This design was run with a modified .lib file in place of the original IHP SG13G2 PDK's. Gate delays, capacitances and power were changed (see the excerpt below), so these are not the results of the original IHP SG13G2. The PDK's .lef, .gds and wire RC files are unchanged.

File: config.mk
export PLATFORM = ihp-sg13g2
export DESIGN_NAME = serial_add_ctrl
export DESIGN_NICKNAME = d
export VERILOG_FILES = /design/src/rtl/serial_add_ctrl.sv
export SDC_FILE = /design/constraint.sdc
export NUM_CORES = 1
export LEC_CHECK = 0
export BUFFER_PORTS_ARGS = -buffer_cell sg13g2_buf_2
export CAP_MARGIN = 20
export CORE_ASPECT_RATIO = 1.25
export CORE_MARGIN = 20
export CORE_UTILIZATION = 36
export CTS_BUF_LIST = sg13g2_buf_4 sg13g2_buf_8
export DETAILED_ROUTE_END_ITERATION = 8
export LIB_FILES = /design/modified/sg13g2_stdcell_typ_1p20V_25C.lib
export MAX_ROUTING_LAYER = Metal4
export SLEW_MARGIN = 20
export SYNTH_ARGS = -nofsm -noshare
export SYNTH_HDL_FRONTEND = slang
export SYNTH_SLANG_ARGS = --single-unit
File: constraint.sdc
create_clock -name clk -period 1 [get_ports clk]
set_input_delay 0.25 -clock clk [delete_from_list [all_inputs] [get_ports clk]]
set_output_delay 0.25 -clock clk [all_outputs]
set_load 0.02 [all_outputs]
File: src/rtl/serial_add_ctrl.sv
// Bit-serial add sequencer: feeds one shared 1-bit full adder LSB-first and
// returns the WIDTH-bit sum plus carry-out over a valid/ready handshake.
module serial_add_ctrl #(
  parameter int WIDTH = 8,
  parameter int CNTW  = 4
) (
  input  logic             clk,
  input  logic             rst,
  input  logic             abort,
  input  logic             in_valid,
  output logic             in_ready,
  input  logic [WIDTH-1:0] in_a,
  input  logic [WIDTH-1:0] in_b,
  input  logic             in_ci,
  output logic             out_valid,
  input  logic             out_ready,
  output logic [WIDTH-1:0] out_sum,
  output logic             out_co,
  output logic             busy,
  output logic             add_a,
  output logic             add_b,
  output logic             add_ci,
  input  logic             add_sum,
  input  logic             add_co
);

  typedef enum logic [1:0] {IDLE, RUN, DONE} state_t;

  localparam logic [CNTW-1:0] LAST = CNTW'(WIDTH - 1);

  state_t           state;
  logic [WIDTH-1:0] a_sr, b_sr, sum_sr;
  logic             carry;
  logic [CNTW-1:0]  cnt;

  always_ff @(posedge clk) begin
    if (rst) begin
      state     <= IDLE;
      a_sr      <= '0;
      b_sr      <= '0;
      sum_sr    <= '0;
      carry     <= 1'b0;
      cnt       <= '0;
      out_valid <= 1'b0;
      busy      <= 1'b0;
    end else if (abort && state != IDLE) begin
      // Drop the operation; result registers keep whatever they held.
      state     <= IDLE;
      out_valid <= 1'b0;
      busy      <= 1'b0;
    end else begin
      case (state)
        IDLE: if (in_valid) begin
          a_sr  <= in_a;
          b_sr  <= in_b;
          carry <= in_ci;
          cnt   <= '0;
          busy  <= 1'b1;
          state <= RUN;
        end
        RUN: begin
          carry  <= add_co;
          a_sr   <= a_sr >> 1;
          b_sr   <= b_sr >> 1;
          // New sum bit enters at the MSB so bit 0 lands at position 0 after WIDTH shifts.
          sum_sr <= (sum_sr >> 1) | (WIDTH'(add_sum) << (WIDTH - 1));
          cnt    <= cnt + 1'b1;
          if (cnt == LAST) begin
            state     <= DONE;
            out_valid <= 1'b1;
          end
        end
        DONE: if (out_ready) begin
          state     <= IDLE;
          out_valid <= 1'b0;
          busy      <= 1'b0;
        end
        default: state <= IDLE;
      endcase
    end
  end

  assign in_ready = (state == IDLE);
  assign add_a    = (state == RUN) & a_sr[0];
  assign add_b    = (state == RUN) & b_sr[0];
  assign add_ci   = (state == RUN) & carry;
  assign out_sum  = sum_sr;
  assign out_co   = carry;

endmodule

File: ihp-sg13g2_excerpts/config.mk
# Excerpt of ihp-sg13g2/config.mk
# A value set with ?= is a default, which the design's own settings replace.
export DONT_USE_CELLS += \
sg13g2_lgcp_1 \
sg13g2_sighold \
sg13g2_slgcp_1 \
sg13g2_dfrbp_2
export MIN_ROUTING_LAYER    ?= Metal2
export MAX_ROUTING_LAYER    ?= Metal5
File: ihp-sg13g2_excerpts/tech.lef
# Excerpt of ihp-sg13g2/lef/sg13g2_tech.lef
LAYER Metal2
  TYPE ROUTING ;
  DIRECTION VERTICAL ;
  PITCH 0.48 ;
  WIDTH 0.20 ;
END Metal2
LAYER Metal3
  TYPE ROUTING ;
  DIRECTION HORIZONTAL ;
  PITCH 0.42 ;
  WIDTH 0.20 ;
END Metal3
LAYER Metal4
  TYPE ROUTING ;
  DIRECTION VERTICAL ;
  PITCH 0.48 ;
  WIDTH 0.20 ;
END Metal4
LAYER Metal5
  TYPE ROUTING ;
  DIRECTION HORIZONTAL ;
  PITCH 0.42 ;
  WIDTH 0.20 ;
END Metal5
# Excerpt of ihp-sg13g2/lef/sg13g2_stdcell.lef
SITE CoreSite
  CLASS CORE ;
  SIZE 0.48 BY 3.78 ;
END CoreSite
File: ihp-sg13g2_excerpts/setRC.tcl
# Excerpt of ihp-sg13g2/setRC.tcl
# Resistance in kohm and capacitance in pF, per um of wire. Final timing uses extracted values instead.
set_layer_rc -layer Metal2 -resistance 2.53519E-03 -capacitance 1.69121E-04
set_layer_rc -layer Metal3 -resistance 1.54329E-03 -capacitance 1.82832E-04
set_layer_rc -layer Metal4 -resistance 6.31424E-04 -capacitance 1.66454E-04
set_layer_rc -layer Metal5 -resistance 6.84051E-04 -capacitance 8.57431E-05
set_wire_rc -signal -resistance 2.07259E-03 -capacitance 1.73072E-04
set_wire_rc -clock -resistance 2.48603E-03 -capacitance 1.44812E-04
File: ihp-sg13g2_excerpts/modified/cells.lib
/* modified .lib (not the original values) */
/* An excerpt, not the whole library; the values are the modified ones that the flow read. Cells:
   for some kinds of gate, the type with the most instances after synthesis of run 1. It also covers
   part of the worst setup path after layout of run 1. Delay tables are given for some arcs of that
   path, cut to the rows and columns near its slews and loads. The other tables are samples, cut to
   their first index points. Everything else is left out. */
/* /design/modified/sg13g2_stdcell_typ_1p20V_25C.lib (modified) */
library (sg13g2_stdcell_typ_1p20V_25C) {
  delay_model : table_lookup;
  capacitive_load_unit (1,pf);
  leakage_power_unit : "1pW";
  time_unit : "1ns";
  voltage_unit : "1V";
  input_threshold_pct_fall : 50;
  input_threshold_pct_rise : 50;
  nom_voltage : 1.2;
  output_threshold_pct_fall : 50;
  output_threshold_pct_rise : 50;
  slew_lower_threshold_pct_fall : 20;
  slew_lower_threshold_pct_rise : 20;
  slew_upper_threshold_pct_fall : 80;
  slew_upper_threshold_pct_rise : 80;
  power_lut_template (POWER_7x7ds1) {
    variable_1 : input_transition_time;
    variable_2 : total_output_net_capacitance;
  }
  lu_table_template (TIMING_DELAY_7x7ds1) {
    variable_1 : input_net_transition;
    variable_2 : total_output_net_capacitance;
  }
  power_lut_template (passive_POWER_7x1ds1) {
    variable_1 : input_transition_time;
  }
  cell (sg13g2_a21oi_1) {
    area : 9.072;
    cell_leakage_power : 301.075;
    pin (Y) {
      direction : "output";
      function : "!((A1*A2)+B1)";
      timing () {
        related_pin : "A1";
        timing_sense : negative_unate;
        timing_type : combinational;
        cell_rise (TIMING_DELAY_7x7ds1) {
          index_1 ("0.0186, 0.0966");
          index_2 ("0.001, 0.0234, 0.039");
          values ( \
            "0.0483175, 0.184064, 0.276798", \
            "0.0748272, 0.217497, 0.310668" \
          );
        }
      }
    }
    pin (A1) {
      direction : "input";
      capacitance : 0.00382768;
    }
    pin (A2) {
      direction : "input";
      capacitance : 0.00387285;
    }
    pin (B1) {
      direction : "input";
      capacitance : 0.00365543;
    }
  }
  cell (sg13g2_and2_1) {
    area : 9.072;
    cell_leakage_power : 342.649;
    pin (X) {
      direction : "output";
      function : "(A*B)";
      timing () {
        related_pin : "A";
        timing_sense : positive_unate;
        timing_type : combinational;
        cell_rise (TIMING_DELAY_7x7ds1) {
          index_1 ("0.0966, 0.174");
          index_2 ("0.001, 0.0234, 0.039");
          values ( \
            "0.116215, 0.198529, 0.250009", \
            "0.141141, 0.22443, 0.276177" \
          );
        }
      }
    }
    pin (A) {
      direction : "input";
      capacitance : 0.00266969;
    }
    pin (B) {
      direction : "input";
      capacitance : 0.00266293;
    }
  }
  cell (sg13g2_buf_1) {
    area : 7.2576;
    cell_leakage_power : 204.086;
    pin (X) {
      direction : "output";
      function : "A";
    }
    pin (A) {
      direction : "input";
      capacitance : 0.00237656;
    }
  }
  cell (sg13g2_buf_2) {
    area : 9.072;
    pin (X) {
      direction : "output";
      function : "A";
      timing () {
        related_pin : "A";
        timing_sense : positive_unate;
        timing_type : combinational;
        cell_rise (TIMING_DELAY_7x7ds1) {
          index_1 ("0.0186, 0.0966");
          index_2 ("0.001, 0.0468");
          values ( \
            "0.0364444, 0.0820313", \
            "0.0607805, 0.10707" \
          );
        }
      }
    }
    pin (A) {
      direction : "input";
      capacitance : 0.00275022;
    }
  }
  cell (sg13g2_dfrbpq_1) {
    area : 48.9888;
    cell_leakage_power : 627.935;
    pin (Q) {
      direction : "output";
      function : "IQ";
    }
    pin (CLK) {
      direction : "input";
      capacitance : 0.00335131;
      internal_power () {
        rise_power (passive_POWER_7x1ds1) {
          index_1 ("0.0186, 0.0966");
          values ( \
            "0.00972118, 0.00938124" \
          );
        }
      }
    }
    pin (D) {
      direction : "input";
      capacitance : 0.00171774;
    }
    pin (RESET_B) {
      direction : "input";
      capacitance : 0.00615486;
    }
    ff (IQ,IQN) {
      clear : "RESET_B'";
      clocked_on : "CLK";
      next_state : "D";
    }
  }
  cell (sg13g2_dfrbpq_2) {
    area : 50.8032;
    pin (Q) {
      direction : "output";
      function : "IQ";
      timing () {
        related_pin : "CLK";
        timing_sense : non_unate;
        timing_type : rising_edge;
        cell_rise (TIMING_DELAY_7x7ds1) {
          index_1 ("0.0186, 0.0966");
          index_2 ("0.001, 0.0468");
          values ( \
            "0.145707, 0.208143", \
            "0.178374, 0.240803" \
          );
        }
      }
    }
    pin (CLK) {
      direction : "input";
      capacitance : 0.00336266;
    }
    pin (D) {
      direction : "input";
      capacitance : 0.00172217;
    }
    pin (RESET_B) {
      direction : "input";
      capacitance : 0.00620817;
    }
    ff (IQ,IQN) {
      clear : "RESET_B'";
      clocked_on : "CLK";
      next_state : "D";
    }
  }
  cell (sg13g2_inv_1) {
    area : 5.4432;
    cell_leakage_power : 124.746;
    pin (Y) {
      direction : "output";
      function : "!(A)";
      timing () {
        related_pin : "A";
        timing_sense : negative_unate;
        timing_type : combinational;
        cell_rise (TIMING_DELAY_7x7ds1) {
          index_1 ("0.0186, 0.0966");
          index_2 ("0.001, 0.0234");
          values ( \
            "0.0180969, 0.0747093", \
            "0.0350534, 0.112094" \
          );
        }
      }
    }
    pin (A) {
      direction : "input";
      capacitance : 0.00252336;
    }
  }
  cell (sg13g2_mux2_1) {
    area : 18.144;
    cell_leakage_power : 362.118;
    pin (X) {
      direction : "output";
      function : "(!S*A0)+(S*A1)";
      timing () {
        related_pin : "A0";
        timing_sense : positive_unate;
        timing_type : combinational;
        cell_rise (TIMING_DELAY_7x7ds1) {
          index_1 ("0.0186, 0.0966");
          index_2 ("0.001, 0.0234, 0.039");
          values ( \
            "0.0925374, 0.175255, 0.227248", \
            "0.134134, 0.217242, 0.269348" \
          );
        }
      }
      internal_power () {
        related_pin : "S";
        rise_power (POWER_7x7ds1) {
          index_1 ("0.0186, 0.0966, 0.174");
          index_2 ("0.001, 0.0234");
          values ( \
            "0.0100752, 0.0104977", \
            "0.00997383, 0.0103749", \
            "0.0099392, 0.0102617" \
          );
        }
      }
    }
    pin (A0) {
      direction : "input";
      capacitance : 0.00319763;
    }
    pin (A1) {
      direction : "input";
      capacitance : 0.0033173;
    }
    pin (S) {
      direction : "input";
      capacitance : 0.00580786;
    }
  }
  cell (sg13g2_nand2_1) {
    area : 7.2576;
    cell_leakage_power : 111.306;
    pin (Y) {
      direction : "output";
      function : "!(A*B)";
      timing () {
        related_pin : "A";
        timing_sense : negative_unate;
        timing_type : combinational;
        cell_rise (TIMING_DELAY_7x7ds1) {
          index_1 ("0.0186, 0.0966, 0.174");
          index_2 ("0.001, 0.0234");
          values ( \
            "0.0149939, 0.0573278", \
            "0.0288457, 0.0854786", \
            "0.0357583, 0.107783" \
          );
        }
      }
    }
    pin (A) {
      direction : "input";
      capacitance : 0.00259734;
    }
    pin (B) {
      direction : "input";
      capacitance : 0.00268031;
    }
  }
  cell (sg13g2_nor2_1) {
    area : 7.2576;
    cell_leakage_power : 194.041;
    pin (Y) {
      direction : "output";
      function : "!(A+B)";
      internal_power () {
        related_pin : "B";
        rise_power (POWER_7x7ds1) {
          index_1 ("0.0186, 0.0966, 0.174");
          index_2 ("0.001, 0.0234");
          values ( \
            "0.00139557, 0.0016566", \
            "0.00134345, 0.00149835", \
            "0.00143972, 0.00148453" \
          );
        }
      }
    }
    pin (A) {
      direction : "input";
      capacitance : 0.0035576;
    }
    pin (B) {
      direction : "input";
      capacitance : 0.0034153;
    }
  }
  cell (sg13g2_nor2b_2) {
    area : 12.7008;
    pin (Y) {
      direction : "output";
      function : "!(A+!B_N)";
      timing () {
        related_pin : "B_N";
        timing_sense : positive_unate;
        timing_type : combinational;
        cell_rise (TIMING_DELAY_7x7ds1) {
          index_1 ("0.0186, 0.0966, 0.174");
          index_2 ("0.001, 0.0468");
          values ( \
            "0.0887697, 0.2418", \
            "0.13174, 0.284904", \
            "0.160268, 0.314328" \
          );
        }
      }
    }
    pin (A) {
      direction : "input";
      capacitance : 0.00663583;
    }
    pin (B_N) {
      direction : "input";
      capacitance : 0.00313615;
    }
  }
  cell (sg13g2_o21ai_1) {
    area : 9.072;
    cell_leakage_power : 249.481;
    pin (Y) {
      direction : "output";
      function : "!((A1+A2)*B1)";
      timing () {
        related_pin : "A1";
        timing_sense : negative_unate;
        timing_type : combinational;
        cell_rise (TIMING_DELAY_7x7ds1) {
          index_1 ("0.0186, 0.0966");
          index_2 ("0.001, 0.0234");
          values ( \
            "0.0427786, 0.143121", \
            "0.0610229, 0.16386" \
          );
        }
      }
    }
    pin (A1) {
      direction : "input";
      capacitance : 0.00407958;
    }
    pin (A2) {
      direction : "input";
      capacitance : 0.00404213;
    }
    pin (B1) {
      direction : "input";
      capacitance : 0.00388365;
    }
  }
  cell (sg13g2_or3_1) {
    area : 12.7008;
    cell_leakage_power : 231.654;
    pin (X) {
      direction : "output";
      function : "(A+B+C)";
      timing () {
        related_pin : "A";
        timing_sense : positive_unate;
        timing_type : combinational;
        cell_rise (TIMING_DELAY_7x7ds1) {
          index_1 ("0.0186, 0.0966, 0.174");
          index_2 ("0.001, 0.0234, 0.039");
          values ( \
            "0.0490629, 0.10047, 0.133689", \
            "0.0801359, 0.131843, 0.165032", \
            "0.101262, 0.153798, 0.186958" \
          );
        }
      }
    }
    pin (A) {
      direction : "input";
      capacitance : 0.00267206;
    }
    pin (B) {
      direction : "input";
      capacitance : 0.00260346;
    }
    pin (C) {
      direction : "input";
      capacitance : 0.00247517;
    }
  }
  cell (sg13g2_tiehi) {
    area : 7.2576;
    cell_leakage_power : 132.971;
    pin (L_HI) {
      direction : "output";
      function : "1";
    }
  }
}
The following results are with the modified .lib, not the original.
# Cells and area after synthesis of run 1, for the excerpt's cell types

Cells by type:

| library cell                  | count | area of all instances (um2) |
|---|---|---|
| nor2_1                        | 38    | 275.8 |
| dfrbpq_1                      | 33    | 1616.6 |
| nand2_1                       | 20    | 145.2 |
| mux2_1                        | 16    | 290.3 |
| a21oi_1                       | 13    | 117.9 |
| and2_1                        | 6     | 54.4 |
| o21ai_1                       | 4     | 36.3 |
| buf_1                         | 4     | 29.0 |
| nor2b_2                       | 1     | 12.7 |
| or3_1                         | 1     | 12.7 |
| buf_2                         | 1     | 9.1 |
| tiehi                         | 1     | 7.3 |
| inv_1                         | 1     | 5.4 |
| types not in the excerpt (14) | 38    | 475.3 |
| total                         | 177   | 3088.0 |

# Cell delays on the worst setup path of the routed design of run 1

With extracted wires. A load is pins plus wire; the timer also models wire resistance, so a delay can differ from the table's value at that load.

Path kind: flip-flop to output port
Clock arrival at the launching flip-flop: 0.1373 ns

Arcs:

| library cell | timing arc | edges        | input wire delay (ns) | input transition (ns) | output load (pF) | cell delay (ns) | output arrival (ns) |
|---|---|---|---|---|---|---|---|
| dfrbpq_2     | CLK -> Q   | rise -> rise | 0.0000                | 0.0267                | 0.0296           | 0.1877          | 0.3250 |
| nor2b_2      | B_N -> Y   | rise -> rise | 0.0006                | 0.0619                | 0.0163           | 0.1636          | 0.4892 |
| and2_1       | A -> X     | rise -> rise | 0.0002                | 0.0980                | 0.0043           | 0.1287          | 0.6182 |
| buf_2        | A -> X     | rise -> rise | 0.0000                | 0.0389                | 0.0234           | 0.0650          | 0.6832 |

Data arrival time: 0.6835 ns
Required time: 0.7500 ns
Setup slack: 0.0665 ns

The following results are with the modified .lib, not the original.
==> metrics, run 1 <==
die height=roughly 140 um; Worst Path Arrival=slightly below 700 ps; Top Metal Used=Metal4; Detail Route Metal4 WL=~8 um; dpl hpwl=approximately 4300 um; Iteration-0 DRC Markers=66; Ports=39; routed wire length=around 5500 um; worst stage delay on the critical path=190 ps; Initial Utilization=a little under two fifths; Crit. End Element=output pin; Worst-Skew Late Latency=140 ps; vias per cell=4.978; hold wc startpoint=add_sum; RSZ-0062 raised after global routing=false; routed length per instance=roughly 20 um; worst rel slew slack=about 94%; via count=1,374; DRC=0; CTS root buf=buf_4; CP required=750 ps; Seq/Total Area, Yosys=between 50% and 60%; final net count=~300; final worst clock skew=between 2 and 2.5 ps; Metal2 wire length=3227 um; fin. max-slew vios=0; CP Cell Sequence=nor2b_2 > and2_1 > buf_2; max-cap violations=0; Crit Path Class=reg2out; die area=0.01763 mm2; Post-Synthesis Cell Area=slightly above 0.003 mm2; clk slew on worst S/H paths=approximately 30 ps; clock buffer depth=2; DR pass1 iterations=4; largest net degree at the start of global routing=9; GPL Wtd Cong=around 0.64; row count=26; FF-to-FF End=cnt[0]$_SDFFE_PP0P_; H-tree Lvls=3; clock sinks=33; Setup violations, final=0; initial antenna violation count=0; Syn Area/Cell=between 15 and 20 um2; max-fanout violation count=0; CP max FO=7; HP Class=in2reg; Tightest Pin Transition=about 140 ps; die span in x=122.8 um; Metal3 wire length=~2300 um; gr usage total=under 10%; Synth cell types=27; Mapped Cells=177; Synth area leader=dfrbpq_1; Antenna Nets Post-Route=0; minimum clock period=933.5 ps; Diodes inserted=0; Max VDD drop=a little over 9 mV; FF-to-FF setup slack=90 ps; most common cell in the netlist=nor2_1; Area Overhead vs Synth=27.32%; TritonCTS clock tree=built; startpoint types=flip-flop; WHS Path Cells=3; largest cells by area after synthesis=dfrbpq_1 (52%), mux2_1 (9.4%), nor2_1 (8.9%); layout cell share with drive strength beyond 1=23.19%; fin area=between 0.003 and 0.004 mm2; CP bufs+invs=1; area of the core=a little over 0.008 mm2; Pleak=roughly 600 nW; most instantiated cells after synthesis=nor2_1 (38), dfrbpq_1 (33), nand2_1 (20); setup_tns=0 ps; gr ovfl total=0; delay-heaviest family, CP=simple AND/OR/NAND/NOR gates; first-pass GRT wire length=between 9000 and 10,000 um; Placed Area=around 0.0037 mm2; period utilisation layout=93.35%; Worst Hold Endpoint=out_sum[7]$_SDFFE_PP0P_; status=completed; number of buffers created by CTS=9; vias in the first global route=around 1,500; tap cell count=0; PortBufs=38; f_max=about 1.1 GHz; Slowest-stage cell, CP=dfrbpq_2; RR Startpoint=state[0]$_SDFFE_PP0P_; register bit count reported by yosys=33; Ys Warns=1; main flop type after synthesis=dfrbpq_1; share of the synthesized area in the top cell type=a little over half; pwr dens=~780 mW/mm2; worst r2r path cells=7; Final Hold Viols=0
## where the power goes
part           internal (mW)  switching, mW  total, mW
Clock                  0.652          0.379       1.03
Sequential              1.66         0.0312       1.69
Combinational          0.163          0.184      0.347
Total                   2.48          0.594       3.07
## state kept, by name, summed over array words and instances (netlist names)
signal	count
out_sum	8
a_sr	8
state	2
out_valid	1
cnt	4
b_sr	8
busy	1
out_co	1
## worst reg2reg max path, stage by stage, from the launching register on
cell and delay (ps):
dfrbpq_2 190, nor2b_2 160, buf_1 60, buf_1 40, buf_1 60, nand2b_1 70, mux2_1 170, nor2_2 50
## layer usage
metal / global-route usage, % / vias to the layer above
Metal1: - / 784
Metal2: 13.46 / 588
Metal3: 6.924 / 2
Metal4: 0 / 0
Metal5: - / -
## kinds of logic (layout without fill, tap and decap cells)
logic type / Yosys count / count (layout) / share of synthesized area, %
AOI/OAI and AO/OA: 20 / 20 / 6.167
muxes: 16 / 16 / 9.401
buffers and inverters: 11 / 78 / 5.641
other: 1 / 33 / 0.2350
and+or+nand+nor: 96 / 96 / 26.21
DFF: 33 / 33 / 52.35
## layout make-up
cell class / count / area (um2)
fillers: 517 / 4182
inverters: 1 / 5.443
clock buffers: 16 / 232.2
flip-flops and latches: 33 / 1618
tie cells: 33 / 239.5
multi-input cells: 132 / 1290
repair buffers: 61 / 546.1
## how the worst max path moves through the flow
stage,end,from,depth (start not counted),slack [ps]
2_1_floorplan,add_a,state[0]$_SDFFE_PP0P_,2,170
3_5_place_dp,b_sr[4]$_SDFFE_PP0P_,in_valid,6,30
4_1_cts,add_a,state[0]$_SDFFE_PP0P_,3,30
6_report,add_a,state[0]$_SDFFE_PP0P_,3,70
5_1_grt,add_a,state[0]$_SDFFE_PP0P_,3,10
3_3_place_gp,a_sr[4]$_SDFFE_PP0P_,state[0]$_SDFFE_PP0P_,6,80
## cells in the final DEF, fill, tap and decap left out
cell type / count
or2_2: 1
buf_4: 16
and3_1: 1
buf_1: 20
buf_8: 2
nor3_2: 1
nand3b_1: 2
nor4_2: 1
nand3_1: 2
o21ai_1: 4
or3_1: 1
a221oi_1: 1
nor2_1: 38
inv_1: 1
dfrbpq_2: 1
nor2_2: 2
dfrbpq_1: 32
nand2_1: 20
nand2b_1: 4
tiehi: 33
mux2_1: 16
buf_2: 39
nor3_1: 16
a22oi_1: 2
a21oi_1: 13
nor2b_2: 1
and2_1: 6
## metrics by stage
step	instances	util [%]	hold WS, ps	power (mW)	worst slack (ps)
floorplan	209	-	260.9	1.959	170.1
global placement	256	45.21	247.1	2.044	77.52
detailed placement	256	45.21	251.4	2.047	29.49
CTS	273	48.19	244.4	3.098	32.26
global route	276	48.46	248.5	3.204	10.48
finish	276	48.46	250.3	3.072	66.51
## repair_timing
| action | in CTS | in global routing |
|---|---|---|
| gates resized for setup | 1 | 0 |
| hold buffers | 0 | 0 |
| setup buffers | 1 | 3 |
| cloned | 0 | 0 |
| pin swaps | 0 | 1 |
| setup endpoints to repair | 3 | 3 |
Power figures use the tool's default switching activity.
==> run 2: changes to the inputs <==
--- a/config.mk
+++ b/config.mk
@@ -5,12 +5,14 @@
 export SDC_FILE = /design/constraint.sdc
 export NUM_CORES = 1
 export LEC_CHECK = 0
+export ABC_AREA = 0
 export BUFFER_PORTS_ARGS = -buffer_cell sg13g2_buf_2
 export CAP_MARGIN = 20
 export CORE_ASPECT_RATIO = 1.25
 export CORE_MARGIN = 20
 export CORE_UTILIZATION = 36
 export CTS_BUF_LIST = sg13g2_buf_4 sg13g2_buf_8
+export CTS_CLUSTER_DIAMETER = 80
 export DETAILED_ROUTE_END_ITERATION = 8
 export LIB_FILES = /design/modified/sg13g2_stdcell_typ_1p20V_25C.lib
 export MAX_ROUTING_LAYER = Metal4
==> constraint.sdc (replaced) <==
create_clock -name clk -period 1 [get_ports clk]
set_input_delay 0.05 -clock clk [delete_from_list [all_inputs] [get_ports clk]]
set_output_delay 0.05 -clock clk [all_outputs]
set_load 0.02 [all_outputs]
The following results are with the modified .lib, not the original.
==> metrics, run 2 (synthesis results as in run 1) <==
gr usage total=6.694%; startpoint types=flip-flop; area of the core=0.008114 mm2; Gates resized, CTS repair=0; minimum clock period=a little over 900 ps; Tightest Pin Transition=roughly 170 ps; vias in the first global route=1,423; initial antenna violation count=0; # Post-CTS Setup Buffers=0; hold buffers post-CTS=0; worst rel slew slack=between 90% and 100%; gr ovfl total=0; fin. max-slew vios=0; Setup violations, final=0; Placed Area=~0.0036 mm2; f_max=1.098 GHz; routed length per instance=21.02 um; Initial Utilization=a little under two fifths; PortBufs=38; max-cap violations=0; clock buffer depth=2; Iteration-0 DRC Markers=53; status=completed; routed wire length=about 5600 um; die area=0.01763 mm2; Switch Pwr=~0.6 mW; setup_tns=0 ps; layout cell share with drive strength beyond 1=a little under a quarter; fin area=0.003850 mm2; die height=143.6 um; first-pass GRT wire length=between 8000 and 9000 um; pwr dens=~790 mW/mm2; Crit Path Class=reg2reg; vias per cell=around 5.0; CP required=about 1000 ps; final net count=about 290; Worst-Skew Late Latency=roughly 140 ps; Pleak=602.1 nW; clk slew on worst S/H paths=roughly 30 ps; sw frac=about a fifth; via count=roughly 1,300; HP Class=in2reg; Non-Filler Instances=about 270; final worst clock skew=just under 3 ps; Antenna Nets Post-Route=0; commonest non-fill, non-tap cell in the layout=buf_2; period utilisation layout=between 90% and 100%; Int Power=between 2 and 2.5 mW; DR pass1 iterations=4; hold slack=about 21 ps; most frequent cells in the layout=buf_2 (41), nor2_1 (38), dfrbpq_1 (33), tiehi (33), nand2_1 (20); row count=26; Ports=39; Seq pwr share=a little under three fifths; Worst Path Arrival=950 ps; DRC=0; Clock power frac=between 30% and 40%; Max VDD drop=about 18 mV; Crit. End Element=flip-flop; H-tree Lvls=3; dpl hpwl=4409 um; TritonCTS clock tree=built; Area Overhead vs Synth=24.68%; RSZ-0062 raised after global routing=false; CTS root buf=buf_4; combinational share of power=between 10% and 20%; GPL Wtd Cong=between 0.6 and 0.7; die span in x=~120 um; Diodes inserted=0; placed cell count=between 200 and 300; Final Hold Viols=0; clock sinks=33; max-fanout violation count=0; tap cell count=0; CP max FO=8; number of buffers created by CTS=9; largest net degree at the start of global routing=9
run 2: changes by cell type in the layout (fill, tap and decap cells not counted):
cell / before / now
buf_1: 20 / 11
dfrbpq_1: 32 / 33
buf_4: 16 / 17
dfrbpq_2: 1 / 0
buf_2: 39 / 41
buf_8: 2 / 0
run 2: metal layers:
metal	track usage [%]	routed length (um)	share of wire (%)	vias to the layer above
Metal1	-	-	-	766
Metal2	13.46	3321	59	570
Metal3	6.647	2282	41	12
Metal4	0	31	0.55	0
Metal5	-	0	0	-
run 2: path summary, 6_finish.rpt:
kind | start | endpoint | slack (ps) | depth (start not counted)
setup reg to reg | state[1]$_SDFFE_PP0P_ | a_sr[3]$_SDFFE_PP0P_ | 90 | 6
setup / recovery | state[1]$_SDFFE_PP0P_ | a_sr[3]$_SDFFE_PP0P_ | 90 | 6
hold reg to reg | busy$_SDFFE_PP0P_ | busy$_SDFFE_PP0P_ | 260 | 2
hold / removal | rst | cnt[2]$_SDFFE_PP0P_ | 20 | 2
run 2: area by class of cell:
| cell class | instances | area [um2] |
|---|---|---|
| inverter | 1 | 5.443 |
| clock buffer | 16 | 232.2 |
| timing repair buffer | 53 | 466.3 |
| fill | 529 | 4264 |
| sequential | 33 | 1617 |
| tie | 33 | 239.5 |
| multi-input combinational | 132 | 1290 |
run 2: power groups by stage:
stage          clock (mW)  combinational, mW  sequential, mW
2_1_floorplan           0              0.257            1.70
3_3_place_gp            0              0.322            1.70
3_5_place_dp            0              0.325            1.71
4_1_cts              1.05              0.327            1.69
5_1_grt              1.10              0.363            1.70
6_report             1.03              0.327            1.69
run 2: worst max-delay path: stages (launching register included):
cell and delay, ps:
dfrbpq_1 200, nand2b_1 70, buf_4 80, buf_2 100, mux2_1 210, nor2_1 80, nor3_1 50
run 2: stage by stage:
stage / worst slack [ps] / util, % / total power [mW]
detailed placement: 100.1 / 44.59 / 2.032
CTS: 87.95 / 47.45 / 3.071
global route: 2.062 / 47.45 / 3.162
floorplan: 177.4 / - / 1.959
global placement: 114.3 / 44.59 / 2.027
finish: 89.04 / 47.45 / 3.045
==> run 3: changes to the inputs <==
--- a/config.mk
+++ b/config.mk
@@ -10,7 +10,7 @@
 export CAP_MARGIN = 20
 export CORE_ASPECT_RATIO = 1.25
 export CORE_MARGIN = 20
-export CORE_UTILIZATION = 36
+export CORE_UTILIZATION = 35
 export CTS_BUF_LIST = sg13g2_buf_4 sg13g2_buf_8
 export CTS_CLUSTER_DIAMETER = 80
 export DETAILED_ROUTE_END_ITERATION = 8
The following results are with the modified .lib, not the original.
==> metrics, run 3 (synthesis results as in run 1) <==
f_max=1.121 GHz; via count=1,359; CTS root buf=buf_4; worst stage delay on the critical path=220 ps; Levels on crit path=6; fin. max-slew vios=0; routed length per instance=21.09 um; die height=~150 um; Tot Pwr=slightly above 3 mW; startpoint types=flip-flop; final worst clock skew=1.640 ps; commonest non-fill, non-tap cell in the layout=buf_2; Clock power frac=between 30% and 40%; die area=around 0.018 mm2; layout cell share with drive strength beyond 1=around a quarter; Int Power=roughly 2.5 mW; delay-heaviest family, CP=simple AND/OR/NAND/NOR gates; Ports=39; worst setup path start=state[0]$_SDFFE_PP0P_; Slowest-stage cell, CP=dfrbpq_1; tap cell count=0; Crit. End Element=flip-flop; Worst Path Arrival=approximately 900 ps; gr ovfl total=0; fillcell total=between 500 and 600; RR Startpoint=state[0]$_SDFFE_PP0P_; Placed Area=about 0.0036 mm2; clock buffer depth=2; dpl hpwl=~4500 um; Worst-Skew Late Latency=approximately 140 ps; fin area=roughly 0.0039 mm2; Final Util=45.42%; row count=27; max-fanout violation count=0; first-pass GRT wire length=between 9000 and 10,000 um; Crit Path Class=reg2reg; setup_tns=0 ps; pwr dens=about 790 mW/mm2; worst r2r path cells=6; FF-to-FF End=cnt[3]$_SDFFE_PP0P_; number of buffers created by CTS=9; period utilisation layout=between 80 and 90%; combinational share of power=between 10% and 20%; sw frac=between 10% and 20%; initial antenna violation count=0; PortBufs=38; CP required=roughly 1000 ps; clock sinks=33; crit path to=cnt[3]$_SDFFE_PP0P_; # Post-CTS Setup Buffers=0; max-cap violations=0; HP Class=in2reg; Diodes inserted=0; Tightest Pin Transition=between 150 and 200 ps; vias in the first global route=between 1,000 and 1,500; CP Cell Sequence=nand2b_1 > buf_4 > buf_1 > nor4_2 > a221oi_1 > nor2_1; minimum clock period=891.7 ps; FF-to-FF setup slack=roughly 110 ps; RSZ-0062 raised after global routing=false; DRC=0; die span in x=124.0 um; vias per cell=between 5 and 6; hold buffers post-CTS=0; GPL Wtd Cong=roughly 0.62; area of the core=approximately 0.0085 mm2; DR pass1 iterations=4; Initial Utilization=a little over a third; Iteration-0 DRC Markers=37; CP bufs+invs=2; Final Hold Viols=0; TritonCTS clock tree=built; clk slew on worst S/H paths=around 30 ps; Gates resized, CTS repair=0; Setup violations, final=0; Area Overhead vs Synth=25.38%; final net count=between 200 and 300; Switch Pwr=~0.6 mW; Seq pwr share=around 55%; status=completed; H-tree Lvls=3; CP max FO=8; Pleak=between 600 and 700 nW; Max VDD drop=between 4 and 5 mV; gr usage total=between 6 and 7%; worst rel slew slack=between 90% and 100%; routed wire length=5672 um; Antenna Nets Post-Route=0; largest net degree at the start of global routing=9; most frequent cells in the layout=buf_2 (40), nor2_1 (38), dfrbpq_1 (33), tiehi (33), nand2_1 (20); hold slack=27.95 ps
==> run 3: per-stage QoR <==
step | setup WS (ps) | cells
CTS | 107.9 | 269
global route | 31.87 | 269
detailed placement | 132.6 | 253
floorplan | 177.4 | 209
finish | 108.3 | 269
global placement | 150.6 | 253
==> run 3: area by class of cell <==
type	count	area (um2)	share of cell area, %
Inverter	1	5.443	0.1406
Clock buffer	16	232.2	5.998
Tie cell	33	239.5	6.186
Sequential cell	33	1617	41.75
Timing Repair Buffer	54	488.1	12.61
Multi-Input combinational cell	132	1290	33.32
==> run 3: layer usage <==
layer | global-route usage, % | vias up | routed length [um]
Metal5 | - | - | 0
Metal4 | 0 | 0 | 25
Metal3 | 7.563 | 8 | 2502
Metal2 | 11.76 | 582 | 3145
Metal1 | - | 769 | -
==> run 3: power groups by stage <==
stage | registers (mW) | clock network, mW | logic [mW]
2_1_floorplan | 1.70 | 0 | 0.257
3_3_place_gp | 1.71 | 0 | 0.332
3_5_place_dp | 1.71 | 0 | 0.335
4_1_cts | 1.69 | 1.05 | 0.336
5_1_grt | 1.70 | 1.12 | 0.376
6_report | 1.69 | 1.04 | 0.334
==> run 3: how the worst min path moves through the flow <==
stage	startpoint	to	slack, ps	cells after the start
after floorplan	add_sum	out_sum[7]$_SDFFE_PP0P_	150	2
after global placement	rst	cnt[2]$_SDFFE_PP0P_	170	2
after detailed placement	rst	cnt[2]$_SDFFE_PP0P_	170	2
after CTS	rst	cnt[2]$_SDFFE_PP0P_	20	2
after global routing	rst	cnt[2]$_SDFFE_PP0P_	20	2
final	rst	cnt[2]$_SDFFE_PP0P_	30	2
